## src/rtl/engine_stride_index_generator.sv

```systemverilog
// Stride index generator: emits a strided index sequence with chunk markers (out_last).
// Optional ENGINE_STRIDE_INDEX_COUNT_EN adds a saturating accepted-handshake counter.
module engine_stride_index_generator #(
   parameter int unsigned M_AXI_MEMORY_ADDR_WIDTH = 64,
   parameter int unsigned ADDR_WIDTH              = M_AXI_MEMORY_ADDR_WIDTH,
   parameter int unsigned META_WIDTH              = 32,
   // {valid, increment, decrement, index_start, index_end, stride, granularity, meta}
   localparam int unsigned CfgWidth               = 3 + 4 * ADDR_WIDTH + META_WIDTH
) (
   input  logic                  ap_clk,
   input  logic                  ap_rst_n,
   input  logic [CfgWidth-1:0]   config_in,
   input  logic                  start_in,
   input  logic                  pause_in,
   output logic                  out_valid,
   input  logic                  out_ready,
   output logic [ADDR_WIDTH-1:0] out_index,
   output logic                  out_last,
   output logic [META_WIDTH-1:0] out_meta,
`ifdef ENGINE_STRIDE_INDEX_COUNT_EN
   output logic [ADDR_WIDTH-1:0] out_count,
`endif
   output logic                  setup_ready_out,
   output logic                  busy_out,
   output logic                  done_out
);

   localparam int unsigned GranLsb   = META_WIDTH;
   localparam int unsigned StrideLsb = GranLsb + ADDR_WIDTH;
   localparam int unsigned EndLsb    = StrideLsb + ADDR_WIDTH;
   localparam int unsigned StartLsb  = EndLsb + ADDR_WIDTH;

   typedef enum logic [2:0] {
      StReset,
      StIdle,
      StSetup,
      StStart,
      StBusy,
      StPause,
      StDone
   } engine_stride_index_generator_state;

   engine_stride_index_generator_state state_q, state_d;

   logic                  incr_q, incr_d;
   logic                  decr_q, decr_d;
   logic [ADDR_WIDTH-1:0] start_q, start_d;
   logic [ADDR_WIDTH-1:0] end_q, end_d;
   logic [ADDR_WIDTH-1:0] stride_q, stride_d;
   logic [ADDR_WIDTH-1:0] gran_q, gran_d;
   logic [META_WIDTH-1:0] meta_q, meta_d;
   logic [ADDR_WIDTH-1:0] idx_q, idx_d;
   logic [ADDR_WIDTH-1:0] gcnt_q, gcnt_d;

   logic                  cfg_valid;
   logic                  zero_len;
   logic [ADDR_WIDTH:0]   sum;
   logic [ADDR_WIDTH-1:0] diff;
   logic [ADDR_WIDTH-1:0] next_idx;
   logic [ADDR_WIDTH-1:0] gran_eff;
   logic                  final_idx;
   logic                  gran_hit;

   assign cfg_valid = config_in[CfgWidth-1];

   assign zero_len = (!incr_q && !decr_q) || (stride_q == '0) ||
                     (incr_q ? (start_q >= end_q) : (start_q <= end_q));

   // Carry/borrow out of the step means the sequence would wrap the address space.
   assign sum       = {1'b0, idx_q} + {1'b0, stride_q};
   assign diff      = idx_q - stride_q;
   assign next_idx  = incr_q ? sum[ADDR_WIDTH-1:0] : diff;
   assign final_idx = incr_q ? (sum[ADDR_WIDTH] || (sum[ADDR_WIDTH-1:0] >= end_q))
                             : ((stride_q > idx_q) || (diff <= end_q));

   assign gran_eff = (gran_q == '0) ? ADDR_WIDTH'(1) : gran_q;
   assign gran_hit = (gcnt_q + ADDR_WIDTH'(1)) == gran_eff;

   assign out_valid       = (state_q == StBusy);
   assign out_last        = out_valid && (final_idx || gran_hit);
   assign out_index       = idx_q;
   assign out_meta        = meta_q;
   assign setup_ready_out = (state_q == StIdle);
   assign busy_out        = (state_q == StStart) || (state_q == StBusy) || (state_q == StPause);
   assign done_out        = (state_q == StDone);

   always_comb begin
      state_d  = state_q;
      incr_d   = incr_q;
      decr_d   = decr_q;
      start_d  = start_q;
      end_d    = end_q;
      stride_d = stride_q;
      gran_d   = gran_q;
      meta_d   = meta_q;
      idx_d    = idx_q;
      gcnt_d   = gcnt_q;
      unique case (state_q)
         StReset: state_d = StIdle;
         StIdle: begin
            if (cfg_valid) begin
               incr_d   = config_in[CfgWidth-2];
               decr_d   = config_in[CfgWidth-3];
               start_d  = config_in[StartLsb +: ADDR_WIDTH];
               end_d    = config_in[EndLsb +: ADDR_WIDTH];
               stride_d = config_in[StrideLsb +: ADDR_WIDTH];
               gran_d   = config_in[GranLsb +: ADDR_WIDTH];
               meta_d   = config_in[META_WIDTH-1:0];
               state_d  = StSetup;
            end
         end
         StSetup: begin
            if (start_in) state_d = StStart;
         end
         StStart: begin
            idx_d   = start_q;
            gcnt_d  = '0;
            state_d = zero_len ? StDone : StBusy;
         end
         StBusy: begin
            if (out_ready) begin
               if (final_idx) begin
                  state_d = StDone;
               end else begin
                  idx_d  = next_idx;
                  gcnt_d = gran_hit ? '0 : gcnt_q + ADDR_WIDTH'(1);
                  // Pause only once the presented index has been taken.
                  if (pause_in) state_d = StPause;
               end
            end
         end
         StPause: begin
            if (!pause_in) state_d = StBusy;
         end
         StDone: begin
            if (!start_in) state_d = StIdle;
         end
         default: state_d = StReset;
      endcase
   end

   always_ff @(posedge ap_clk or negedge ap_rst_n) begin
      if (!ap_rst_n) begin
         state_q  <= StReset;
         incr_q   <= 1'b0;
         decr_q   <= 1'b0;
         start_q  <= '0;
         end_q    <= '0;
         stride_q <= '0;
         gran_q   <= '0;
         meta_q   <= '0;
         idx_q    <= '0;
         gcnt_q   <= '0;
      end else begin
         state_q  <= state_d;
         incr_q   <= incr_d;
         decr_q   <= decr_d;
         start_q  <= start_d;
         end_q    <= end_d;
         stride_q <= stride_d;
         gran_q   <= gran_d;
         meta_q   <= meta_d;
         idx_q    <= idx_d;
         gcnt_q   <= gcnt_d;
      end
   end

`ifdef ENGINE_STRIDE_INDEX_COUNT_EN
   logic [ADDR_WIDTH-1:0] cnt_q, cnt_d;

   always_comb begin
      cnt_d = cnt_q;
      if ((state_q == StSetup) && start_in) begin
         cnt_d = '0;
      end else if (out_valid && out_ready && (cnt_q != '1)) begin
         cnt_d = cnt_q + ADDR_WIDTH'(1);
      end
   end

   always_ff @(posedge ap_clk or negedge ap_rst_n) begin
      if (!ap_rst_n) begin
         cnt_q <= '0;
      end else begin
         cnt_q <= cnt_d;
      end
   end

   assign out_count = cnt_q;
`endif

endmodule
```

## config.mk

```make
export PLATFORM = ihp-sg13g2
export DESIGN_NAME = engine_stride_index_generator
export DESIGN_NICKNAME = d
export VERILOG_FILES = /design/src/rtl/engine_stride_index_generator.sv
export SDC_FILE = /design/constraint.sdc
export NUM_CORES = 1
export LEC_CHECK = 0
export ABC_AREA = 1
export BUFFER_PORTS_ARGS = -buffer_cell sg13g2_buf_2
export CAP_MARGIN = 40
export CORE_MARGIN = 20
export CORE_UTILIZATION = 60
export CTS_CLUSTER_SIZE = 5
export DETAILED_ROUTE_END_ITERATION = 8
export PLACE_DENSITY = 0.83
export SYNTH_ARGS = -nofsm -noshare
export SYNTH_HDL_FRONTEND = slang
export SYNTH_SLANG_ARGS = --single-unit
export TNS_END_PERCENT = 50
```

## constraint.sdc

```tcl
create_clock -name ap_clk -period 6.3 [get_ports ap_clk]
set_input_delay 0.945 -clock ap_clk [delete_from_list [all_inputs] [get_ports ap_clk]]
set_output_delay 0.945 -clock ap_clk [all_outputs]
set_load 0.1 [all_outputs]
```

==> results_dict.tcl, run 1 <==
set metrics [dict create \
    period_share 0.9702 \
    core_area_sq_um 92460 \
    yosysSeqAreaShare 0.3667 \
    crit_path_start_kind "flip-flop" \
    drtAntennaViolNets 0 \
    hold_end "gcnt_q[41]" \
    die_h_microns 346.2 \
    r2r-start "gcnt_q[0]" \
    io_pins 397 \
    cts-buffers-inserted 102 \
    gr-total-overflow 0 \
    fin_util 0.7038 \
    skew_ps 22.40 \
    max_freq_mhz 163.6 \
    grt_pass1_wl_mm 214.1 \
    portBuffers 396 \
    place_area_sq_um 59460 \
    worst_pin_slew_ps 539.5 \
    grt_setup_unrepaired "yes" \
    synth.avg_cell_area_sq_um 12.52 \
    grtUsageTotal 0.1504 \
    cp_slowest_stage_delay_ps 210 \
    place_hpwl_mm 114.5 \
    routed_wl_mm 143.5 \
    gp_congestion 0.5953 \
    synth_seq_cells 421 \
    worst_hold_slack_ps 289.4 \
    critPathMostFrequentCell "nand4_1" \
    post-route-min-period_ps 6112 \
    hp-class "flip-flop to flip-flop" \
    violations "fanout limit" \
    insertion_delay_ps 350 \
    mappedNetlistNets 4789 \
    reg2reg_depth 41 \
    die-area_sq_um 119800 \
    critPathMaxFanout 6 \
    drv_fanout 1 \
    num_antenna_cells 0 \
    hold_viol_final 0 \
    synth_area_sq_um 56250 \
    fill_cells 4447 \
    critPathSlowestCell "nand3b_1" \
    crit_type "flip-flop to primary output" \
    grt_start_max_net_pins 17 \
    via_count 32080 \
    wl_per_cell_microns 28.30 \
    cp.required_ps 5350 \
    die_x_microns 346.2 \
    slew_headroom 0.7848 \
    clk_root_buffer_cell "buf_16" \
    r2r_slack_ps 360 \
    r2r-end "gcnt_q[22]" \
    clock-sinks 421 \
    fin_nets 5354 \
    clockBufferDepth 3 \
    outcome "finished, violations left" \
    area_growth_pct 15.70 \
    hold_depth 2 \
    cp_data_arrival_time_ps 5170 \
    clk_pin_slew_ps 20 \
    synth_top_flop_cell "dfrbpq_1" \
    ys_types 36 \
    syn_inst 4493 \
    finalSetupViolCount 0 \
    cap_viol_max_count 0 \
    antenna_found_initial 0 \
    slew_viol_final 0 \
    start_util 0.6084 \
    taps 0 \
    ys_warn_count 1 \
    post_drt_via_cell_ratio 6.329 \
    drive_above_1_share 0.1413 \
    fin_area_sq_um 65080 \
    htreeDepth 4 \
    hp-start "gcnt_q[41]" \
    route.detailed.drc 0 \
    grt_pass1_vias 30670 \
    rows 80 \
    drtIter0Drc 2117 \
    cts_tree "done" \
    dr.pass1.iters 5 \
    end_kind "primary output" \
]
==> area by class of cell <==
cell class                 count  area (sq um)  share of cell area
sequential                   421         20630              0.3171
timing repair buffer         717          5966             0.09167
clock buffer                 114          5149             0.07912
multi-input combinational   3286         30430              0.4677
clock inverter                 1         5.443          0.00008364
inverter                     530          2890             0.04441
==> through the flow <==
step	setup WS [ps]	TNS, ps	cells
finish	187.6	0	5069
global route	-144.2	-144.2	5069
CTS	15.87	0	5025
detailed placement	267.3	0	4905
global placement	487.3	0	4905
floorplan	797.5	0	4493
==> Yosys cell counts, types with 16 or more instances <==
cell type	n	area, sq um
o21ai_1	234	2123
xnor2_1	189	2743
nor2_1	692	5022
buf_2	28	254.0
nor2_2	97	1056
xor2_1	31	450.0
nor3_2	58	947.1
nand2_1	725	5262
inv_1	529	2879
nand4_1	42	457.2
nand3_1	204	1851
a21o_1	16	203.2
and2_1	29	263.1
dfrbpq_1	421	20620
nor3_1	62	562.5
a21oi_1	531	4817
buf_4	20	290.3
nand2b_1	68	616.9
a22oi_1	45	488.2
buf_1	196	1422
nor2b_1	64	580.6
mux2_1	92	1669
nor4_1	60	653.2
==> state kept, by name, indices dropped and copies added (netlist names) <==
register	flops
stride_q	64
state_q	3
incr_q	1
gran_q	64
gcnt_q	64
decr_q	1
out_index	64
out_meta	32
start_q	64
end_q	64
==> layout by cell type (no fill, tap or decap), types with 92 or more instances in the layout <==
master    synthesis  layout
a21oi_1         531     531
buf_1           196     313
buf_16            6     113
buf_2            28     402
dfrbpq_1        421     416
inv_1           529     530
mux2_1           92      92
nand2_1         725     716
nand3_1         204     204
nor2_1          692     687
nor2_2           97     102
o21ai_1         234     234
xnor2_1         189     189
==> logic make-up (layout without fill, tap and decap cells) <==
kind of cell	count (synthesis)	count (layout)	share of synthesized area
buf+inv	786	1362	0.09338
mux	92	92	0.02968
compound gates	834	834	0.1377
simple gates	2140	2140	0.3158
xor+xnor	220	220	0.05677
flops	421	421	0.3667
==> how the worst max path moves through the flow <==
stage                         start  endpoint  cells after the start
after floorplan           gcnt_q[1]  out_last                     43
after global placement    gcnt_q[0]  out_last                     36
after detailed placement  gcnt_q[0]  out_last                     36
after CTS                 gcnt_q[0]  out_last                     36
after global routing      gcnt_q[0]  out_last                     36
final                     gcnt_q[0]  out_last                     36
==> routing by layer <==
layer,vias to the layer above,wire (microns),part of all wire,GRT usage
Metal5,-,248,0.0017,0
Metal4,43,11280,0.079,0.01009
Metal3,1529,64200,0.45,0.2451
Metal2,14550,67740,0.47,0.3584
Metal1,15960,-,-,-
==> what timing repair did <==
item	in CTS	in global routing
setup buffers	5	44
gates resized for setup	1	22
endpoints found under the hold margin	0	0
setup endpoints to repair	1	50
pin swaps	3	33
hold buffers	0	0
==> critical path: cells and delay by family (launching register included) <==
kind                      cells  cell delay, ps
xor gates and xnor gates      2             250
and+or+nand+nor              28            3740
DFF                           1             190
buffers and inverters         6             650
Power of run 1 is not shown: default switching activity piles up to over one toggle a cycle in this logic, so the estimate is an artifact.
==> run 2: changes to the inputs <==
--- a/config.mk
+++ b/config.mk
@@ -9,10 +9,10 @@
 export BUFFER_PORTS_ARGS = -buffer_cell sg13g2_buf_2
 export CAP_MARGIN = 40
 export CORE_MARGIN = 20
-export CORE_UTILIZATION = 60
+export CORE_UTILIZATION = 58
 export CTS_CLUSTER_SIZE = 5
 export DETAILED_ROUTE_END_ITERATION = 8
-export PLACE_DENSITY = 0.83
+export PLACE_DENSITY = 0.89
 export SYNTH_ARGS = -nofsm -noshare
 export SYNTH_HDL_FRONTEND = slang
 export SYNTH_SLANG_ARGS = --single-unit
==> results_dict.tcl, run 2 (synthesized netlist as in run 1, its figures left out) <==
set metrics [dict create \
    rows 81 \
    routed_wl_mm 150.4 \
    worst_hold_slack_ps 310.0 \
    layout_common_cells "721 x nand2_1, 690 x nor2_1, 531 x a21oi_1" \
    end_kind "primary output" \
    die-area_sq_um 123500 \
    crit_type "flip-flop to primary output" \
    via_count 33160 \
    hold_viol_final 0 \
    r2r_slack_ps 180 \
    clockBufferDepth 3 \
    core_area_sq_um 95230 \
    die_h_microns 351.4 \
    cap_viol_max_count 0 \
    antenna_found_initial 0 \
    r2r-start "gcnt_q[2]" \
    cts-buffers-inserted 102 \
    wl_metal3_mm 71.03 \
    post-route-min-period_ps 6443 \
    cp.required_ps 5350 \
    io_pins 397 \
    gr-total-overflow 0 \
    skew_ps 22.73 \
    place_area_sq_um 59450 \
    num_antenna_cells 0 \
    reg2reg_depth 42 \
    drtAntennaViolNets 0 \
    cp_data_arrival_time_ps 5500 \
    grt_setup_unrepaired "yes" \
    start_util 0.5906 \
    slew_headroom 0.7848 \
    cts_tree "done" \
    postLayoutSetupSlackWorst_ps -142.7 \
    finalSetupViolCount 1 \
    worst_pin_slew_ps 539.5 \
    route.detailed.drc 0 \
    clk_root_buffer_cell "buf_16" \
    violations "fanout limit, setup timing" \
    leakagePower_nw 2371 \
    grtUsageTotal 0.1514 \
    fin_util 0.6843 \
    taps 0 \
    portBuffers 396 \
    htreeDepth 4 \
    place_hpwl_mm 114.1 \
    wl_metal2_mm 64.59 \
    wl_per_cell_microns 29.58 \
    clk_pin_slew_ps 20 \
    drtIter0Drc 2714 \
    p_per_area_nw_per_um2 302.6 \
    fin_nets 5368 \
    r2r-end "gcnt_q[28]" \
    grt_pass1_wl_mm 219.1 \
    critPathSlowestCell "nor3_2" \
    setup_tns_ps -142.7 \
    cp_slowest_stage_delay_ps 240 \
    gp_congestion 0.6062 \
    crit_path_start_kind "flip-flop" \
    totalPowerFinal_mw 19.72 \
    hp-class "flip-flop to flip-flop" \
    drv_fanout 1 \
    dp_slack_ps 70.57 \
    slew_viol_final 0 \
    vdd_drop_max_mv 9.588 \
    fin_area_sq_um 65170 \
    area_growth_pct 15.85 \
    grt_start_max_net_pins 17 \
    max_freq_mhz 155.2 \
    dr.max_layer_used "Metal5" \
    clock-sinks 421 \
    placed_cells 4904 \
    crit_end "out_last" \
    post_drt_via_cell_ratio 6.524 \
    outcome "finished, violations left" \
    critPathMaxFanout 6 \
    die_x_microns 351.4 \
    crit_start "gcnt_q[2]" \
    dr_wl_metal4_mm 13.63 \
    insertion_delay_ps 350 \
    grt_pass1_vias 30910 \
    drive_above_1_share 0.1403 \
    instances_no_fill 5083 \
    final_common_cell "nand2_1" \
    dr.pass1.iters 5 \
    period_share 1.023 \
]
==> run 2: worst min path at each step <==
| stage | start | end | slack [ps] | cells past startpoint |
|---|---|---|---|---|
| finish | gcnt_q[61] | gcnt_q[61] | 310 | 2 |
| global route | out_meta[21] | out_meta[21] | 320 | 1 |
| CTS | gcnt_q[3] | gcnt_q[3] | 300 | 2 |
| detailed placement | gcnt_q[3] | gcnt_q[3] | 280 | 2 |
| global placement | gcnt_q[13] | gcnt_q[13] | 280 | 2 |
| floorplan | gcnt_q[41] | gcnt_q[41] | 270 | 2 |
==> run 2: timing repair <==
action / 4_1_cts / 5_1_grt
gates resized for setup: 4 / 14
endpoints found under the setup margin: 3 / 47
setup buffers: 21 / 43
gates cloned: 0 / 0
pin swaps: 8 / 32
hold buffers: 0 / 0
==> run 2: power breakdown <==
| group | switching [mW] | internal, mW | total, mW |
|---|---|---|---|
| logic | 6.62 | 3.14 | 9.76 |
| registers | 0.955 | 5.37 | 6.32 |
| clock network | 1.03 | 2.61 | 3.64 |
| total | 8.60 | 11.1 | 19.7 |
==> run 2: worst max-delay path, delay by kind of cell, from the launching register on <==
| kind | cells | cell delay, ps |
|---|---|---|
| DFF | 1 | 190 |
| buffers and inverters | 5 | 570 |
| and+or+nand+nor | 33 | 4400 |
==> run 2: final cells by class <==
type | instances | area, sq um
clock buffers | 114 | 5149
clock inverters | 1 | 5.443
fillers | 4385 | 30070
inverters | 530 | 2890
multi-input cells | 3286 | 30420
flip-flops and latches | 421 | 20630
repair buffers | 731 | 6071
==> run 2: per-layer routing <==
metal / vias to the layer above / GRT usage
Metal5: - / 0.0009979
Metal4: 115 / 0.009526
Metal3: 2099 / 0.2613
Metal2: 14970 / 0.3415
Metal1: 15980 / -
Power figures use the tool's default switching activity.
==> run 3: changes to the inputs <==
--- a/config.mk
+++ b/config.mk
@@ -13,6 +13,7 @@
 export CTS_CLUSTER_SIZE = 5
 export DETAILED_ROUTE_END_ITERATION = 8
 export PLACE_DENSITY = 0.89
+export REMOVE_ABC_BUFFERS = 1
 export SYNTH_ARGS = -nofsm -noshare
 export SYNTH_HDL_FRONTEND = slang
 export SYNTH_SLANG_ARGS = --single-unit
==> results_dict.tcl, run 3 (synthesized netlist as in run 1, its figures left out) <==
set metrics [dict create \
    grt_pass1_vias 30710 \
    slew_headroom 0.8102 \
    gp_congestion 0.5978 \
    grtUsageTotal 0.1478 \
    drtIter0Drc 2791 \
    die-area_sq_um 123500 \
    worst_hold_slack_ps 289.6 \
    grt_pass1_wl_mm 213.9 \
    period_share 1.012 \
    hp-class "flip-flop to flip-flop" \
    start_util 0.5906 \
    grt_start_max_net_pins 17 \
    cts_tree "done" \
    hold_viol_final 0 \
    route.detailed.drc 0 \
    cp.required_ps 5350 \
    wl_metal3_mm 70.79 \
    area_growth_pct 16.63 \
    taps 0 \
    dr_wl_metal4_mm 13.13 \
    gr-total-overflow 0 \
    drtAntennaViolNets 0 \
    io_pins 397 \
    max_freq_mhz 156.8 \
    htreeDepth 4 \
    finalSetupViolCount 1 \
    num_antenna_cells 0 \
    core_area_sq_um 95230 \
    crit_start "gcnt_q[2]" \
    clk_pin_slew_ps 20 \
    fin_nets 5395 \
    post-route-min-period_ps 6376 \
    die_x_microns 351.4 \
    antenna_found_initial 0 \
    place_area_sq_um 59440 \
    layout_common_cells "683 x nor2_1, 666 x nand2_1, 529 x inv_1" \
    wl_metal2_mm 63.60 \
    routed_wl_mm 148.6 \
    cts-buffers-inserted 102 \
    cp_slowest_stage_delay_ps 210 \
    crit_type "flip-flop to primary output" \
    r2r-start "gcnt_q[2]" \
    clk_root_buffer_cell "buf_16" \
    fin_area_sq_um 65610 \
    insertion_delay_ps 370 \
    path_buf_inv 4 \
    drive_above_1_share 0.1515 \
    critPathSlowestCell "dfrbpq_1" \
    portBuffers 396 \
    clockBufferDepth 3 \
    skew_ps 51.23 \
    dp_slack_ps 167.0 \
    hp-start "gcnt_q[13]" \
    via_count 32990 \
    outcome "finished, violations left" \
    die_h_microns 351.4 \
    cp_data_arrival_time_ps 5430 \
    end_kind "primary output" \
    rows 81 \
    slew_viol_final 0 \
    violations "fanout limit, setup timing" \
    place_hpwl_mm 114.5 \
    r2r_slack_ps 290 \
    cpLargestDelayFamily "simple AND/OR/NAND/NOR gates" \
    crit_path_start_kind "flip-flop" \
    clock-sinks 421 \
    critPathMaxFanout 5 \
    final_common_cell "nor2_1" \
    wl_per_cell_microns 29.08 \
    worst_pin_slew_ps 475.8 \
    drv_fanout 1 \
    cap_viol_max_count 0 \
    dr.pass1.iters 7 \
    postLayoutSetupSlackWorst_ps -76.16 \
    post_drt_via_cell_ratio 6.455 \
]
## run 3: cell types whose count changed in the layout (fill, tap and decap cells not counted), sizes merged
cell	previous run	this run
buf	845	872
## run 3: per-layer routing
layer	global-route usage	share of wire	up-vias
Metal3	0.2611	0.48	1998
Metal4	0.005997	0.088	100
Metal1	-	-	16030
Metal5	0.001164	0.0073	-
Metal2	0.3293	0.43	14860
## run 3: per-stage QoR
stage,setup TNS [ps],cells,util
final,-76.16,5110,0.6889
after global routing,-2203,5110,0.6889
after CTS,0,5029,0.6794
after detailed placement,0,4902,0.6241
after global placement,0,4902,0.6241
after floorplan,-1536440,4237,-
## run 3: final cells by class
cell class	instances	area [sq um]
flip-flops and latches	421	20630
clock inverters	1	5.443
multi-input cells	3286	30680
fillers	4419	29630
clock buffers	114	5149
inverters	530	2892
repair buffers	758	6249
## run 3: worst reg2reg max path: cells and delay by family, from the launching register on
family	cells	stage delay (ps)
AO/OA/AOI/OAI	1	90
XOR/XNOR	1	130
buffers and inverters	8	1170
flip-flops	1	210
AND/OR/NAND/NOR	33	4290
## run 3: final timing paths
kind / endpoint / depth (start not counted)
worst max-delay path: out_last / 38
worst min-delay path: gcnt_q[13] / 2
worst max register to register: gcnt_q[39] / 43
worst min register to register: gcnt_q[13] / 2
max in group asynchronous: end_q[11] / 7
min in group asynchronous: stride_q[45] / 1
## run 3: repair_timing
| item | in CTS | in global routing |
|---|---|---|
| pin swaps | 1 | 57 |
| hold buffers | 0 | 0 |
| gates resized for setup | 3 | 82 |
| endpoints found under the setup margin | 1 | 129 |
| gates cloned | 0 | 0 |
| setup buffers | 12 | 82 |
Power of run 3 is left out for the same reason.
